### config.mk
export PLATFORM = asap7
export DESIGN_NAME = qpsk_link_ctrl
export DESIGN_NICKNAME = d
export VERILOG_FILES = /design/src/rtl/qpsk_link_ctrl.sv
export SDC_FILE = /design/constraint.sdc
export NUM_CORES = 1
export LEC_CHECK = 0
export BUFFER_PORTS_ARGS = -buffer_cell BUFx3_ASAP7_75t_R
export CAP_MARGIN = 0
export CORE_ASPECT_RATIO = 0.8
export CORE_MARGIN = 3
export CORE_UTILIZATION = 61
export CORNER = BC
export CTS_CLUSTER_SIZE = 8
export DETAILED_ROUTE_END_ITERATION = 6
export MAX_ROUTING_LAYER = M5
export PLACE_DENSITY = 0.82
export SYNTH_ARGS = -nofsm -noshare
export SYNTH_HDL_FRONTEND = slang
export SYNTH_SLANG_ARGS = --single-unit
### constraint.sdc
# times in ps, capacitances in fF
create_clock -name clk_data -period 900 [get_ports clk_data]
set_clock_uncertainty 15 [all_clocks]
set_input_delay 225 -clock clk_data [delete_from_list [all_inputs] [get_ports clk_data]]
set_output_delay 225 -clock clk_data [all_outputs]
set_load 0.5 [all_outputs]
### src/rtl/qpsk_link_ctrl.sv
// Frame-level controller for the DQPSK modem: serialises TX frames (warm-up, preamble, sync,
// payload, tail) and hunts/deserialises RX frames from the bit-sync qualified stream.
module qpsk_link_ctrl #(
   parameter int unsigned PAYLOAD_BYTES = 8,
   parameter int unsigned WARMUP_BITS   = 16,
   parameter int unsigned PREAMBLE_BITS = 32,
   parameter logic [15:0] SYNC_WORD     = 16'hF628,
   parameter int unsigned TAIL_BITS     = 4,
   parameter int unsigned RX_TIMEOUT    = 64
) (
   input  logic       clk_data,
   input  logic       rstn,
   input  logic [7:0] tx_byte,
   input  logic       tx_valid,
   output logic       tx_ready,
   output logic       tx_busy,
   output logic       tx_underrun,
   output logic       mod_rstn,
   output logic       tx_bit,
   input  logic       rx_bit,
   input  logic       rx_bit_en,
   output logic       rx_locked,
   output logic [7:0] rx_byte,
   output logic       rx_byte_valid,
   output logic       rx_frame_done,
   output logic       rx_abort
);

   typedef enum logic [2:0] {TxIdle, TxWarm, TxPre, TxSync, TxPay, TxTail} tx_state_e;
   typedef enum logic {RxHunt, RxRecv} rx_state_e;

   localparam logic [7:0]  LastByte  = 8'(PAYLOAD_BYTES - 1);
   localparam logic [7:0]  WarmLast  = 8'(WARMUP_BITS - 1);
   localparam logic [7:0]  PreLast   = 8'(PREAMBLE_BITS - 1);
   localparam logic [7:0]  TailLast  = 8'(TAIL_BITS - 1);
   localparam logic [15:0] RxTimeout = 16'(RX_TIMEOUT);

   tx_state_e   tx_st_q, tx_st_d;
   logic [7:0]  tx_cnt_q, tx_cnt_d;
   logic [7:0]  tx_sh_q, tx_sh_d;
   logic [7:0]  tx_idx_q, tx_idx_d;
   logic        tx_ready_q, tx_ready_d;
   logic        tx_busy_q, tx_busy_d;
   logic        mod_rstn_q, mod_rstn_d;
   logic        tx_bit_q, tx_bit_d;

   rx_state_e   rx_st_q, rx_st_d;
   logic [15:0] rx_sync_q, rx_sync_d;
   logic [7:0]  rx_sh_q, rx_sh_d;
   logic [2:0]  rx_bitcnt_q, rx_bitcnt_d;
   logic [7:0]  rx_bytes_q, rx_bytes_d;
   logic [15:0] rx_idle_q, rx_idle_d;
   logic        rx_locked_q, rx_locked_d;
   logic [7:0]  rx_byte_q, rx_byte_d;
   logic        rx_valid_q, rx_valid_d;
   logic        rx_done_q, rx_done_d;
   logic        rx_abort_q, rx_abort_d;

   always_comb begin
      tx_st_d  = tx_st_q;
      tx_cnt_d = tx_cnt_q;
      tx_sh_d  = tx_sh_q;
      tx_idx_d = tx_idx_q;
      unique case (tx_st_q)
         TxIdle: begin
            if (tx_valid && tx_ready_q) begin
               tx_st_d  = TxWarm;
               tx_cnt_d = 8'd0;
               tx_sh_d  = tx_byte;
               tx_idx_d = 8'd0;
            end
         end
         TxWarm: begin
            if (tx_cnt_q == WarmLast) begin
               tx_st_d  = TxPre;
               tx_cnt_d = 8'd0;
            end else begin
               tx_cnt_d = tx_cnt_q + 8'd1;
            end
         end
         TxPre: begin
            if (tx_cnt_q == PreLast) begin
               tx_st_d  = TxSync;
               tx_cnt_d = 8'd0;
            end else begin
               tx_cnt_d = tx_cnt_q + 8'd1;
            end
         end
         TxSync: begin
            if (tx_cnt_q == 8'd15) begin
               tx_st_d  = TxPay;
               tx_cnt_d = 8'd0;
            end else begin
               tx_cnt_d = tx_cnt_q + 8'd1;
            end
         end
         TxPay: begin
            if (tx_cnt_q == 8'd7) begin
               tx_cnt_d = 8'd0;
               if (tx_idx_q == LastByte) begin
                  tx_st_d = TxTail;
               end else begin
                  // Missing byte is replaced by 0x00 so the frame keeps its length
                  tx_sh_d  = tx_valid ? tx_byte : 8'h00;
                  tx_idx_d = tx_idx_q + 8'd1;
               end
            end else begin
               tx_sh_d  = {tx_sh_q[6:0], 1'b0};
               tx_cnt_d = tx_cnt_q + 8'd1;
            end
         end
         TxTail: begin
            if (tx_cnt_q == TailLast) begin
               tx_st_d  = TxIdle;
               tx_cnt_d = 8'd0;
            end else begin
               tx_cnt_d = tx_cnt_q + 8'd1;
            end
         end
         default: tx_st_d = TxIdle;
      endcase

      // Outputs are derived from the next state so they register in step with it
      tx_ready_d = (tx_st_d == TxIdle) ||
                   ((tx_st_d == TxPay) && (tx_cnt_d == 8'd7) && (tx_idx_d != LastByte));
      tx_busy_d  = (tx_st_d != TxIdle);
      mod_rstn_d = (tx_st_d != TxIdle);
      unique case (tx_st_d)
         TxPre:   tx_bit_d = ~tx_cnt_d[0];
         TxSync:  tx_bit_d = SYNC_WORD[4'd15 - tx_cnt_d[3:0]];
         TxPay:   tx_bit_d = tx_sh_d[7];
         default: tx_bit_d = 1'b0;
      endcase
   end

   always_comb begin
      rx_st_d     = rx_st_q;
      rx_sync_d   = rx_sync_q;
      rx_sh_d     = rx_sh_q;
      rx_bitcnt_d = rx_bitcnt_q;
      rx_bytes_d  = rx_bytes_q;
      rx_idle_d   = rx_idle_q;
      rx_locked_d = rx_locked_q;
      rx_byte_d   = rx_byte_q;
      rx_valid_d  = 1'b0;
      rx_done_d   = 1'b0;
      rx_abort_d  = 1'b0;
      unique case (rx_st_q)
         RxHunt: begin
            rx_idle_d = 16'd0;
            if (rx_bit_en) begin
               rx_sync_d = {rx_sync_q[14:0], rx_bit};
               if (rx_sync_d == SYNC_WORD) begin
                  rx_st_d     = RxRecv;
                  rx_locked_d = 1'b1;
                  rx_bitcnt_d = 3'd0;
                  rx_bytes_d  = 8'd0;
                  rx_sh_d     = 8'd0;
                  rx_idle_d   = 16'd1;
               end
            end
         end
         RxRecv: begin
            if (rx_bit_en) begin
               // Idle count holds cycles elapsed since the last strobe
               rx_idle_d   = 16'd1;
               rx_sh_d     = {rx_sh_q[6:0], rx_bit};
               rx_bitcnt_d = rx_bitcnt_q + 3'd1;
               if (rx_bitcnt_q == 3'd7) begin
                  rx_byte_d  = rx_sh_d;
                  rx_valid_d = 1'b1;
                  rx_bytes_d = rx_bytes_q + 8'd1;
                  if (rx_bytes_q == LastByte) begin
                     rx_done_d   = 1'b1;
                     rx_st_d     = RxHunt;
                     rx_locked_d = 1'b0;
                     rx_sync_d   = 16'd0;
                  end
               end
            end else begin
               rx_idle_d = rx_idle_q + 16'd1;
               if (rx_idle_d == RxTimeout) begin
                  rx_abort_d  = 1'b1;
                  rx_st_d     = RxHunt;
                  rx_locked_d = 1'b0;
                  rx_sync_d   = 16'd0;
                  rx_bitcnt_d = 3'd0;
               end
            end
         end
         default: rx_st_d = RxHunt;
      endcase
   end

   always_ff @(posedge clk_data or negedge rstn) begin
      if (!rstn) begin
         tx_st_q     <= TxIdle;
         tx_cnt_q    <= 8'd0;
         tx_sh_q     <= 8'd0;
         tx_idx_q    <= 8'd0;
         tx_ready_q  <= 1'b0;
         tx_busy_q   <= 1'b0;
         mod_rstn_q  <= 1'b0;
         tx_bit_q    <= 1'b0;
         rx_st_q     <= RxHunt;
         rx_sync_q   <= 16'd0;
         rx_sh_q     <= 8'd0;
         rx_bitcnt_q <= 3'd0;
         rx_bytes_q  <= 8'd0;
         rx_idle_q   <= 16'd0;
         rx_locked_q <= 1'b0;
         rx_byte_q   <= 8'd0;
         rx_valid_q  <= 1'b0;
         rx_done_q   <= 1'b0;
         rx_abort_q  <= 1'b0;
      end else begin
         tx_st_q     <= tx_st_d;
         tx_cnt_q    <= tx_cnt_d;
         tx_sh_q     <= tx_sh_d;
         tx_idx_q    <= tx_idx_d;
         tx_ready_q  <= tx_ready_d;
         tx_busy_q   <= tx_busy_d;
         mod_rstn_q  <= mod_rstn_d;
         tx_bit_q    <= tx_bit_d;
         rx_st_q     <= rx_st_d;
         rx_sync_q   <= rx_sync_d;
         rx_sh_q     <= rx_sh_d;
         rx_bitcnt_q <= rx_bitcnt_d;
         rx_bytes_q  <= rx_bytes_d;
         rx_idle_q   <= rx_idle_d;
         rx_locked_q <= rx_locked_d;
         rx_byte_q   <= rx_byte_d;
         rx_valid_q  <= rx_valid_d;
         rx_done_q   <= rx_done_d;
         rx_abort_q  <= rx_abort_d;
      end
   end

   assign tx_ready      = tx_ready_q;
   assign tx_busy       = tx_busy_q;
   assign mod_rstn      = mod_rstn_q;
   assign tx_bit        = tx_bit_q;
   // The substitution happens in the load cycle itself, so the flag follows tx_valid directly
   assign tx_underrun   = (tx_st_q == TxPay) && tx_ready_q && !tx_valid;
   assign rx_locked     = rx_locked_q;
   assign rx_byte       = rx_byte_q;
   assign rx_byte_valid = rx_valid_q;
   assign rx_frame_done = rx_done_q;
   assign rx_abort      = rx_abort_q;

endmodule
# Word level (Yosys, flattened, before mapping)
# Memory sizes are Yosys's and may differ from the RTL's.
# Index checks and enable logic that the tools add are counted.
dict set report classes {
  multipliers 0
  addsub 6
  n_reduce_logical 19
  magnitude_cmp 1
  n_eq_ne 28
  shift 0
  n_bitwise 2
  mux 71
  div_mod_pow 0
}
# operator n
set ops {}
lappend ops {{$mux 8} 16}
lappend ops {{$mux 15} 5}
lappend ops {{$pmux 8 s2} 3}
lappend ops {{$pmux 8 s5} 1}
lappend ops {{$mux 3} 11}
lappend ops {{$eq 8x3->1 const B} 4}
lappend ops {{$pmux 16 s2} 1}
lappend ops {{$pmux 15 s2} 1}
lappend ops {{$mux 1} 25}
lappend ops {{$add 8x1->8 const B} 3}
lappend ops {{$pmux 3 s6} 1}
lappend ops {{$add 16x1->16 const B} 1}
lappend ops {{$eq 16x16->1 const B} 1}
lappend ops {{$eq 16x7->1 const B} 1}
lappend ops {{$mux 16} 1}
lappend ops {{$pmux 7 s2} 1}
lappend ops {{$eq 3x2->1 const B} 4}
lappend ops {{$eq 3x3->1 const B} 4}
lappend ops {{$reduce_and 3->1} 4}
lappend ops {{$ne 3x2->1 const B} 3}
lappend ops {{$eq 8x2->1 const B} 1}
lappend ops {{$eq 8x4->1 const B} 1}
lappend ops {{$eq 8x5->1 const B} 1}
lappend ops {{$ne 2x2->1 const B} 4}
lappend ops {{other kinds (21)} 29}
dict set report totals {
  mem_bits_ro 16
  output_inout_bits 17
  latch_bits 0
  reg_bits 92
  elab_cells 147
  in_bits 13
  mem_bits_rw 0
  n_memories 1
}
# name depth width rd rd_clocked_by_memory_dff write_ports line_no
set mem_list {}
lappend mem_list {{(no name shown)} 16 1 1 0 0 130} ;# TxSync: tx_bit_d = SYNC_WORD[4'd15 - tx_cnt_d[3:0]];

# Longest topological paths before layout
# Gate-level depths: netlist of the first run.
dict set report depth {
  ltp_word 8
  mapped_depth 11
  depth_no_buf 9
}

# Least setup slack after synthesis of the first run
# No wires, ideal clock.
dict set report synth_timing {
  kind {input -> output}
  startpoint {input port tx_valid}
  endpoint {output port tx_underrun}
  t_arrival_ps 247.3
  n_path_buf 0
  path_stages 2
  slack_ps 412.7
  path_cell_list {OR3x1 > INVx1}
}
dict set report synth_via {
  elab_chain_cells 2
}
# item line_no
set synth_lines {}
lappend synth_lines {{start: declaration} 14} ;# input logic tx_valid,
lappend synth_lines {{$logic_not 1->1} 244} ;# assign tx_underrun = (tx_st_q == TxPay) && tx_ready_q && !tx_valid;
lappend synth_lines {{$logic_and 1x1->1} 244}
lappend synth_lines {{end: declaration} 17} ;# output logic tx_underrun,
# No other way between the ends.

# Worst setup path in the final report of the first run
# Ends and elaborated chain as after synthesis.

==> results of run 1 <==
[kinds of logic after synthesis]
logic type	Yosys count	share of synthesized area [%]
simple gates	194	25.2
compound gates	129	20.1
buf+inv	76	5.50
xor+xnor	6	1.32
flops	92	47.8
other cells	1	0.0600
[path summary, 6_finish.rpt]
kind	slack [ps]	endpoint	cells past startpoint
worst min-delay path	23	rx_sh_q[6]$_DFFE_PN0P_	1
worst max-delay path	384	tx_underrun	4
worst max register to register	539	rx_bytes_q[6]$_DFFE_PN0P_	8
worst min register to register	23	rx_sh_q[6]$_DFFE_PN0P_	1
max in group asynchronous	619	tx_idx_q[2]$_DFF_PN0_	2
min in group asynchronous	165	rx_byte_valid$_DFF_PN0_	1
[registers in the layout (all words and copies together), names as in the netlist]
name,flops
rx_byte,8
tx_idx_q,8
rx_bitcnt_q,3
rx_sh_q,7
tx_cnt_q,8
rx_sync_q,15
tx_sh_q,8
tx_bit,1
rx_byte_valid,1
rx_locked,1
tx_st_q,3
rx_abort,1
rx_frame_done,1
rx_idle_q,16
rx_bytes_q,8
mod_rstn,1
tx_ready,1
rx_st_q,1
[final cells by class]
| cell class | count | area, um2 |
|---|---|---|
| timing repair buffer | 30 | 2.86 |
| clock inverter | 3 | 0.233 |
| fill | 568 | 33.0 |
| clock buffer | 12 | 1.46 |
| tap | 70 | 2.04 |
| multi-input combinational | 329 | 34.0 |
| tie | 92 | 4.02 |
| inverter | 55 | 2.41 |
| sequential | 92 | 34.9 |
[placed cells by master, fill, tap and decap left out, types with 3 or more instances in the layout]
cell and n:
XOR2x2 4, NOR2x1 17, OR2x2 16, AND3x1 28, AND4x1 14, OAI21x1 40
NOR3x1 3, OR5x1 5, OA211x2 11, AOI21x1 20, AO221x1 3, BUFx4 9
AND2x2 14, OAI22x1 3, OR3x1 38, OA21x2 19, DFFASRHQNx1 92, AND5x1 5
NAND3x1 5, NAND2x1 35, TIEHIx1 92, INVx1 55, OR4x1 9, BUFx3 29
AO21x1 24
[through the flow]
stage	utilization, %	instance area [um2]	power, mW
after floorplan	-	76.9	0.235
after global placement	69.5	79.8	0.253
after detailed placement	69.5	79.8	0.255
after CTS	71.0	81.5	0.346
after global routing	71.3	81.9	0.357
final	71.3	81.9	0.344
[layer usage]
| layer | vias up | global-route usage, % |
|---|---|---|
| M2 | 2786 | 14.0 |
| M1 | 1868 | - |
| M3 | 292 | 10.0 |
| M7 | - | - |
| M4 | 25 | 1.44 |
| M6 | 0 | - |
| M5 | 0 | 1.40 |
[power groups by stage]
stage          combinational, mW  clock [mW]  sequential [mW]
2_1_floorplan             0.0599           0            0.175
3_3_place_gp              0.0748           0            0.179
3_5_place_dp              0.0762           0            0.179
4_1_cts                   0.0764      0.0940            0.176
5_1_grt                   0.0814      0.0985            0.177
6_report                  0.0762      0.0924            0.175
==> flow_summary.toml, run 1 <==
[cts]
clk_pin_slew_worst_paths_ps = 20
hold_buffers = 0
cts_setup_buffers = 0
numCtsBuffers = 9
root_buffer = "BUFx4"
tritoncts = "done"
clock-sinks = 92
h-tree-depth = 3
clock_latency_ps = 49
cts-resized-gates = 0
clk_path_buf_depth = 2

[synthesis]
ys_seq_area_share_pct = 47.8
synth_top_area_share_pct = 47.8
synth-main-ff-cell = "DFFASRHQNx1"
syn-cell-area_um2 = 72.9
syn_inst = 498
ys_warn_count = 1
synth_most_common_cell = "DFFASRHQNx1"
synth_cell_types = 36
synth_area_leaders = "DFFASRHQNx1, OAI21x1, OR3x1, NAND2x1, AND3x1"
synth_top_area_cell = "DFFASRHQNx1"
async_flop_share_pct = 100
ys_ff_latch = 92
netlist_top_cells_count = "DFFASRHQNx1, INVx1, OAI21x1"
syn_avg_cell_area_um2 = 0.146

[pwr]
seq_power_share_pct = 51.0
clockPowerShare_pct = 26.9
pwr_density_cell_nw_per_um2 = 4200
p_int_mw = 0.230
p_leak_nw = 40.6
switchingPower_mw = 0.114
switching_share_pct = 33.1
p_comb_share_pct = 22.1
vdd_drop_max_v = 0.00140

[sta]
grt_setup_unrepaired = "false"
hold_viol = 0
fin_crit_sh_pct = 57.4
drv_slew = 0
finalSetupTns_ps = 0
finalWorstSetupSlack_ps = 384
max-slew-margin-rel_pct = 63.1
fmax_mhz = 1940
holdWs_ps = 23.5
setup_viol = 0
min_period_ps = 516
tightest_slew_ps = 118

[placed_design]
dp_cells = 667
port_buffers = 29
gp_congestion = 0.631
preCtsSetupSlack_ps = 383
hpwl_um = 958

[cells_and_area]
area_delta_synth_final_pct = 12.3
final_cell_count_no_fill = 683
n_antenna_cell = 0
nets = 622
drive_above_1_share_pct = 19.6

[worst_setup_path]
cp_common_cell = "BUFx3"
critPathBufInv = 3
cp_cell_sequence = "BUFx3 -> OR3x1 -> INVx1 -> BUFx3"
critPathKind = "input pin to output pin"
crit_start = "tx_valid"
reg2reg_from = "rx_st_q$_DFF_PN0_"
cp_data_required_time_ps = 660
crit_fanout = 5
cp_slowest_cell = "OR3x1"
crit_arrival_ps = 276
max_stage_delay_ps = 20
cp-start-kind = "input pin"
crit_path_end_kind = "output pin"
path_delay_family = "buffers and inverters"

[detailed_routing]
wire_per_inst_um = 1.88
vias_per_cell = 7.28
drt-total-wl_um = 1290
wl_m4_um = 132
dr.pass1.iters = 4
drcViolationCount = 0
ant_nets = 0
num_vias = 4971
dr.first_iter.drc_count = 182
wl_m2_um = 523
top_layer_used = "M5"
wl_m3_um = 599

[die]
die_x_um = 18.2
die_y_um = 15.8
start_util_pct = 63.5
core_area_um2 = 115
die_area_um2 = 287
num_rows = 35
ios = 30

[run]
maxCapViolations = 0

[hold_path]
holdCritStartpoint = "rx_sh_q[5]$_DFFE_PN0P_"
hp-class = "register to register"

[global_routing]
grt_usage_pct = 7.15
grt_pass1_vias = 4406
grt_max_degree = 93
grt_pass1_wl_um = 2120
overflow = 0

[status]
status = "finished clean"
No activity file was read; power rests on OpenSTA's default activity.
==> run 2: changes to the inputs <==
Settings changed: CORE_UTILIZATION 61 to 55, PLACE_DENSITY 0.82 to 0.78.
Clock period 900 ps to 440 ps, I/O delays scaled along.
==> run 2 against run 1 <==
Die area up 7.0%. Power rose by 100%. Wire length down 0.78%. Flip-flop and latch count unchanged. Non-clock buffer count is 1 higher. Count of clock-buffer cells in the layout fell by 1. Sequential power rose by 110%. Worst hold slack got worse by 0.19 ps. Combinational power grew 100%. Register-to-register slack got worse by 450 ps. Utilization down 7.3 points. Final cell count increased by 0.59%.
==> flow_summary.toml, run 2 (synthesized netlist as in run 1, its figures left out) <==
[status]
status = "finished clean"

[sta]
fmax_mhz = 2740
setup_viol = 0
grt_setup_unrepaired = "false"
hold_viol = 0
fin_crit_sh_pct = 82.9
finalSetupTns_ps = 0
tightest_slew_ps = 117
min_period_ps = 365
finalWorstSetupSlack_ps = 75.0
drv_slew = 0
max-slew-margin-rel_pct = 63.6

[global_routing]
grt_usage_pct = 6.62
overflow = 0
grt_max_degree = 93
grt_pass1_wl_um = 2120
grt_pass1_vias = 4372

[cells_and_area]
top_register = "rx_idle_q"
n_antenna_cell = 0
seqCellArea_um2 = 34.9
largest_reg_flops = 16
top_regs = "rx_idle_q: 16 flops, rx_sync_q: 15 flops"
drive_above_1_share_pct = 19.6
area_delta_synth_final_pct = 12.3
multi_input_area_um2 = 34.0
nets = 623
final_cell_mix = "DFFASRHQNx1, TIEHIx1, INVx1"
fill_cells = 672

[worst_setup_path]
cp_data_required_time_ps = 315
crit_arrival_ps = 240
critPathBufInv = 3
r2r_end = "rx_locked$_DFFE_PN0P_"
path_delay_family = "flip-flops"
cp_common_cell = "INVx1"
rr_worst_depth = 8
reg2reg_from = "rx_idle_q[0]$_DFF_PN0_"
cp_slowest_cell = "DFFASRHQNx1"
crit_path_end_kind = "output pin"
critPathKind = "register to output pin"
max_stage_delay_ps = 77
r2r_slack_ps = 93
cp_cell_sequence = "INVx1 -> NAND2x1 -> OR3x1 -> INVx1 -> BUFx3"
crit_fanout = 13
cp-start-kind = "register"

[cts]
clk_pin_slew_worst_paths_ps = 20
cts-resized-gates = 0
hold_buffers = 0
root_buffer = "BUFx4"
h-tree-depth = 3
clock_latency_ps = 49
clk_path_buf_depth = 2
cts_setup_buffers = 0
clock-sinks = 92
numCtsBuffers = 9
tritoncts = "done"

[detailed_routing]
num_vias = 4922
dr.first_iter.drc_count = 116
dr.pass1.iters = 4
vias_per_cell = 7.16
drcViolationCount = 0
wire_per_inst_um = 1.86
ant_nets = 0
drt-total-wl_um = 1280

[pwr]
pwr_density_cell_nw_per_um2 = 8460
p_comb_share_pct = 22.6
p_leak_nw = 40.5
seq_power_share_pct = 51.9
switchingPower_mw = 0.235
switching_share_pct = 34.0
clockPowerShare_pct = 25.6
p_int_mw = 0.457
vdd_drop_max_v = 0.00268

[die]
die_y_um = 16.3
die_x_um = 18.9
start_util_pct = 57.0
core_area_um2 = 128
die_area_um2 = 308
num_rows = 37
ios = 30

[hold_path]
hold_path_end = "rx_sync_q[14]$_DFFE_PN0P_"
min_path_cells = 1
holdCritStartpoint = "rx_sync_q[14]$_DFFE_PN0P_"
hp-class = "register to register"

[placed_design]
port_buffers = 29
preCtsSetupSlack_ps = 88.7
gp_congestion = 0.588
hpwl_um = 950

[run]
maxCapViolations = 0
## run 2: area by class of cell
cell class              instances  area share [%]
tie cells                      92            4.92
multi-input cells             329            41.5
well taps                      74            2.64
clock inverters                 3           0.338
inverters                      55            2.94
repair buffers                 31            3.60
clock buffers                  11            1.50
flip-flops and latches         92            42.6
## run 2: metrics by stage
| step | std cells | total power [mW] | cell area (um2) | util (%) | hold slack (ps) |
|---|---|---|---|---|---|
| 6_report | 687 | 0.693 | 81.9 | 64.0 | 23.3 |
| 2_1_floorplan | 589 | 0.480 | 76.9 | - | 21.9 |
| 3_5_place_dp | 672 | 0.523 | 80.0 | 62.6 | 23.5 |
| 4_1_cts | 686 | 0.697 | 81.5 | 63.8 | 23.6 |
| 5_1_grt | 687 | 0.718 | 81.9 | 64.0 | 24.3 |
| 3_3_place_gp | 672 | 0.520 | 80.0 | 62.6 | 23.2 |
## run 2: worst max-delay path by stage
| stage | from | to | slack, ps | cells past startpoint |
|---|---|---|---|---|
| final | tx_st_q[2]$_DFF_PN0_ | tx_underrun | 75 | 5 |
| after global routing | tx_st_q[2]$_DFF_PN0_ | tx_underrun | 63 | 5 |
| after CTS | tx_st_q[2]$_DFF_PN0_ | tx_underrun | 75 | 5 |
| after detailed placement | rx_bit | rx_bytes_q[7]$_DFFE_PN0P_ | 89 | 9 |
| after global placement | rx_bit | rx_bytes_q[7]$_DFFE_PN0P_ | 92 | 9 |
| after floorplan | rx_bit | rx_bytes_q[7]$_DFFE_PN0P_ | 119 | 9 |
## run 2: per-layer routing
layer	global-route usage [%]	wire length, um
M6	-	0
M3	9.48	608
M5	1.48	45
M7	-	0
M2	12.2	507
M4	1.64	114
## run 2: power groups by stage
| stage | logic (mW) | registers, mW | clock network [mW] |
|---|---|---|---|
| 3_3_place_gp | 0.154 | 0.366 | 0 |
| 6_report | 0.156 | 0.359 | 0.177 |
| 3_5_place_dp | 0.157 | 0.367 | 0 |
| 4_1_cts | 0.157 | 0.360 | 0.180 |
| 5_1_grt | 0.166 | 0.363 | 0.189 |
| 2_1_floorplan | 0.123 | 0.358 | 0 |
==> run 3: changes to the inputs <==
Settings changed: CORE_UTILIZATION 55 to 61, PLACE_DENSITY 0.78 to 0.82.
Clock period 440 ps to 365 ps, I/O delays scaled along.
==> run 3 against run 2 <==
Power up 25%. Sequential power is 20% higher. Count of clock-buffer cells in the layout grew 1. Largest power group unchanged. Highest routed layer unchanged.
==> flow_summary.toml, run 3 (synthesized netlist as in run 1, its figures left out) <==
[sta]
holdWs_ps = 23.7
tightest_slew_ps = 99.1
grt_setup_unrepaired = "false"
hold_viol = 0
fmax_mhz = 3070
fin_crit_sh_pct = 89.3
drv_slew = 0
finalSetupTns_ps = 0
max-slew-margin-rel_pct = 69.0
min_period_ps = 326
setup_viol = 0

[cts]
clk_path_buf_depth = 2
clock_latency_ps = 49
numCtsBuffers = 9
cts_setup_buffers = 0
clock-sinks = 92
hold_buffers = 0
cts-resized-gates = 0
clk_pin_slew_worst_paths_ps = 21
root_buffer = "BUFx4"
h-tree-depth = 3
tritoncts = "done"

[cells_and_area]
utilization_pct = 71.9
top_register = "rx_idle_q"
area_delta_synth_final_pct = 13.3
largest_reg_flops = 16
n_antenna_cell = 0
final_cell_mix = "DFFASRHQNx1, TIEHIx1, INVx1"
final_area_um2 = 82.6
nets = 628
top_regs = "rx_idle_q: 16 flops, rx_sync_q: 15 flops"
drive_above_1_share_pct = 20.5

[pwr]
p_comb_share_pct = 22.3
power.total_mw = 0.863
switchingPower_mw = 0.289
pwr_density_cell_nw_per_um2 = 10500
switching_share_pct = 33.5
seq_power_share_pct = 49.9
clockPowerShare_pct = 27.8
vdd_drop_max_v = 0.00353
p_int_mw = 0.574
p_leak_nw = 41.4

[worst_setup_path]
r2r_end = "rx_locked$_DFFE_PN0P_"
endpoint = "rx_locked$_DFFE_PN0P_"
cp_cell_sequence = "OR5x2 -> OR4x2 -> OR3x1 -> OA22x2 -> OR4x2 -> NAND2x2 -> AO21x1 -> OA211x2"
cp-start-kind = "register"
reg2reg_from = "rx_idle_q[0]$_DFF_PN0_"
crit_path_end_kind = "register"
critPathBufInv = 0
rr_worst_depth = 8
r2r_slack_ps = 39
cp_common_cell = "OR4x2"
crit_arrival_ps = 345
max_stage_delay_ps = 56
crit_fanout = 7
worst-path-stages = 8
crit_start = "rx_idle_q[0]$_DFF_PN0_"
critPathKind = "register to register"
cp_data_required_time_ps = 384
cp_slowest_cell = "DFFASRHQNx1"
path_delay_family = "simple AND/OR/NAND/NOR gates"

[detailed_routing]
ant_nets = 0
drt-total-wl_um = 1330
wire_per_inst_um = 1.93
vias_per_cell = 7.32
drcViolationCount = 0
dr.first_iter.drc_count = 209
dr.pass1.iters = 4
num_vias = 5052

[status]
status = "finished clean"

[die]
ios = 30
core_area_um2 = 115
num_rows = 35
die_x_um = 18.2
die_y_um = 15.8
start_util_pct = 63.5
die_area_um2 = 287

[placed_design]
hpwl_um = 1000
place_area_um2 = 80.4
gp_congestion = 0.624
port_buffers = 29

[global_routing]
use_m3_pct = 10.3
grt_pass1_wl_um = 2160
grt_util_m4_pct = 1.56
busiest_layer = "M2"
grt_usage_pct = 7.25
grt_max_degree = 93
overflow = 0
m2_usage_pct = 14.5
grt_pass1_vias = 4453

[run]
maxCapViolations = 0

[hold_path]
hp-class = "register to register"
-- run 3: area by class of cell --
type	count	area, um2
tie cells	92	4.02
well taps	70	2.04
repair buffers	36	3.38
multi-input cells	329	34.0
clock buffers	12	1.50
fillers	560	32.3
clock inverters	4	0.365
inverters	55	2.41
flip-flops and latches	92	34.9
-- run 3: worst min-delay path by stage --
| stage | from | to | slack [ps] | depth (start not counted) |
|---|---|---|---|---|
| global route | tx_sh_q[4]$_DFFE_PN0P_ | tx_sh_q[4]$_DFFE_PN0P_ | 25 | 1 |
| detailed placement | tx_sh_q[4]$_DFFE_PN0P_ | tx_sh_q[4]$_DFFE_PN0P_ | 24 | 1 |
| CTS | tx_sh_q[5]$_DFFE_PN0P_ | tx_sh_q[5]$_DFFE_PN0P_ | 24 | 1 |
| global placement | tx_sh_q[1]$_DFFE_PN0P_ | tx_sh_q[1]$_DFFE_PN0P_ | 23 | 1 |
| finish | tx_sh_q[4]$_DFFE_PN0P_ | tx_sh_q[4]$_DFFE_PN0P_ | 24 | 1 |
| floorplan | rx_sync_q[14]$_DFFE_PN0P_ | rx_sync_q[14]$_DFFE_PN0P_ | 22 | 1 |
-- run 3: per-stage QoR --
stage	worst slack, ps	std cells
after global placement	50.1	673
after global routing	33.1	690
final	38.9	690
after detailed placement	45.1	673
after floorplan	55.3	589
after CTS	41.2	689
-- run 3: routing by layer --
metal / routed length [um] / vias up
M1: - / 1881
M2: 532 / 2811
M3: 629 / 331
M4: 145 / 29
M5: 21 / 0
M6: 0 / 0
M7: 0 / -
-- run 3: power by group through the flow --
| stage | Combinational (mW) | Clock, mW | Sequential (mW) |
|---|---|---|---|
| after floorplan | 0.148 | 0 | 0.431 |
| after global placement | 0.188 | 0 | 0.438 |
| after detailed placement | 0.192 | 0 | 0.440 |
| after CTS | 0.193 | 0.242 | 0.431 |
| after global routing | 0.205 | 0.252 | 0.435 |
| final | 0.193 | 0.240 | 0.430 |
-- run 3: worst reg2reg max path, stage delays in order (launching register included) --
cell         delay (ps)
DFFASRHQNx1          56
OR5x2                53
OR4x2                42
OR3x1                29
OA22x2               23
OR4x2                36
NAND2x2              20
AO21x1               20
OA211x2              19
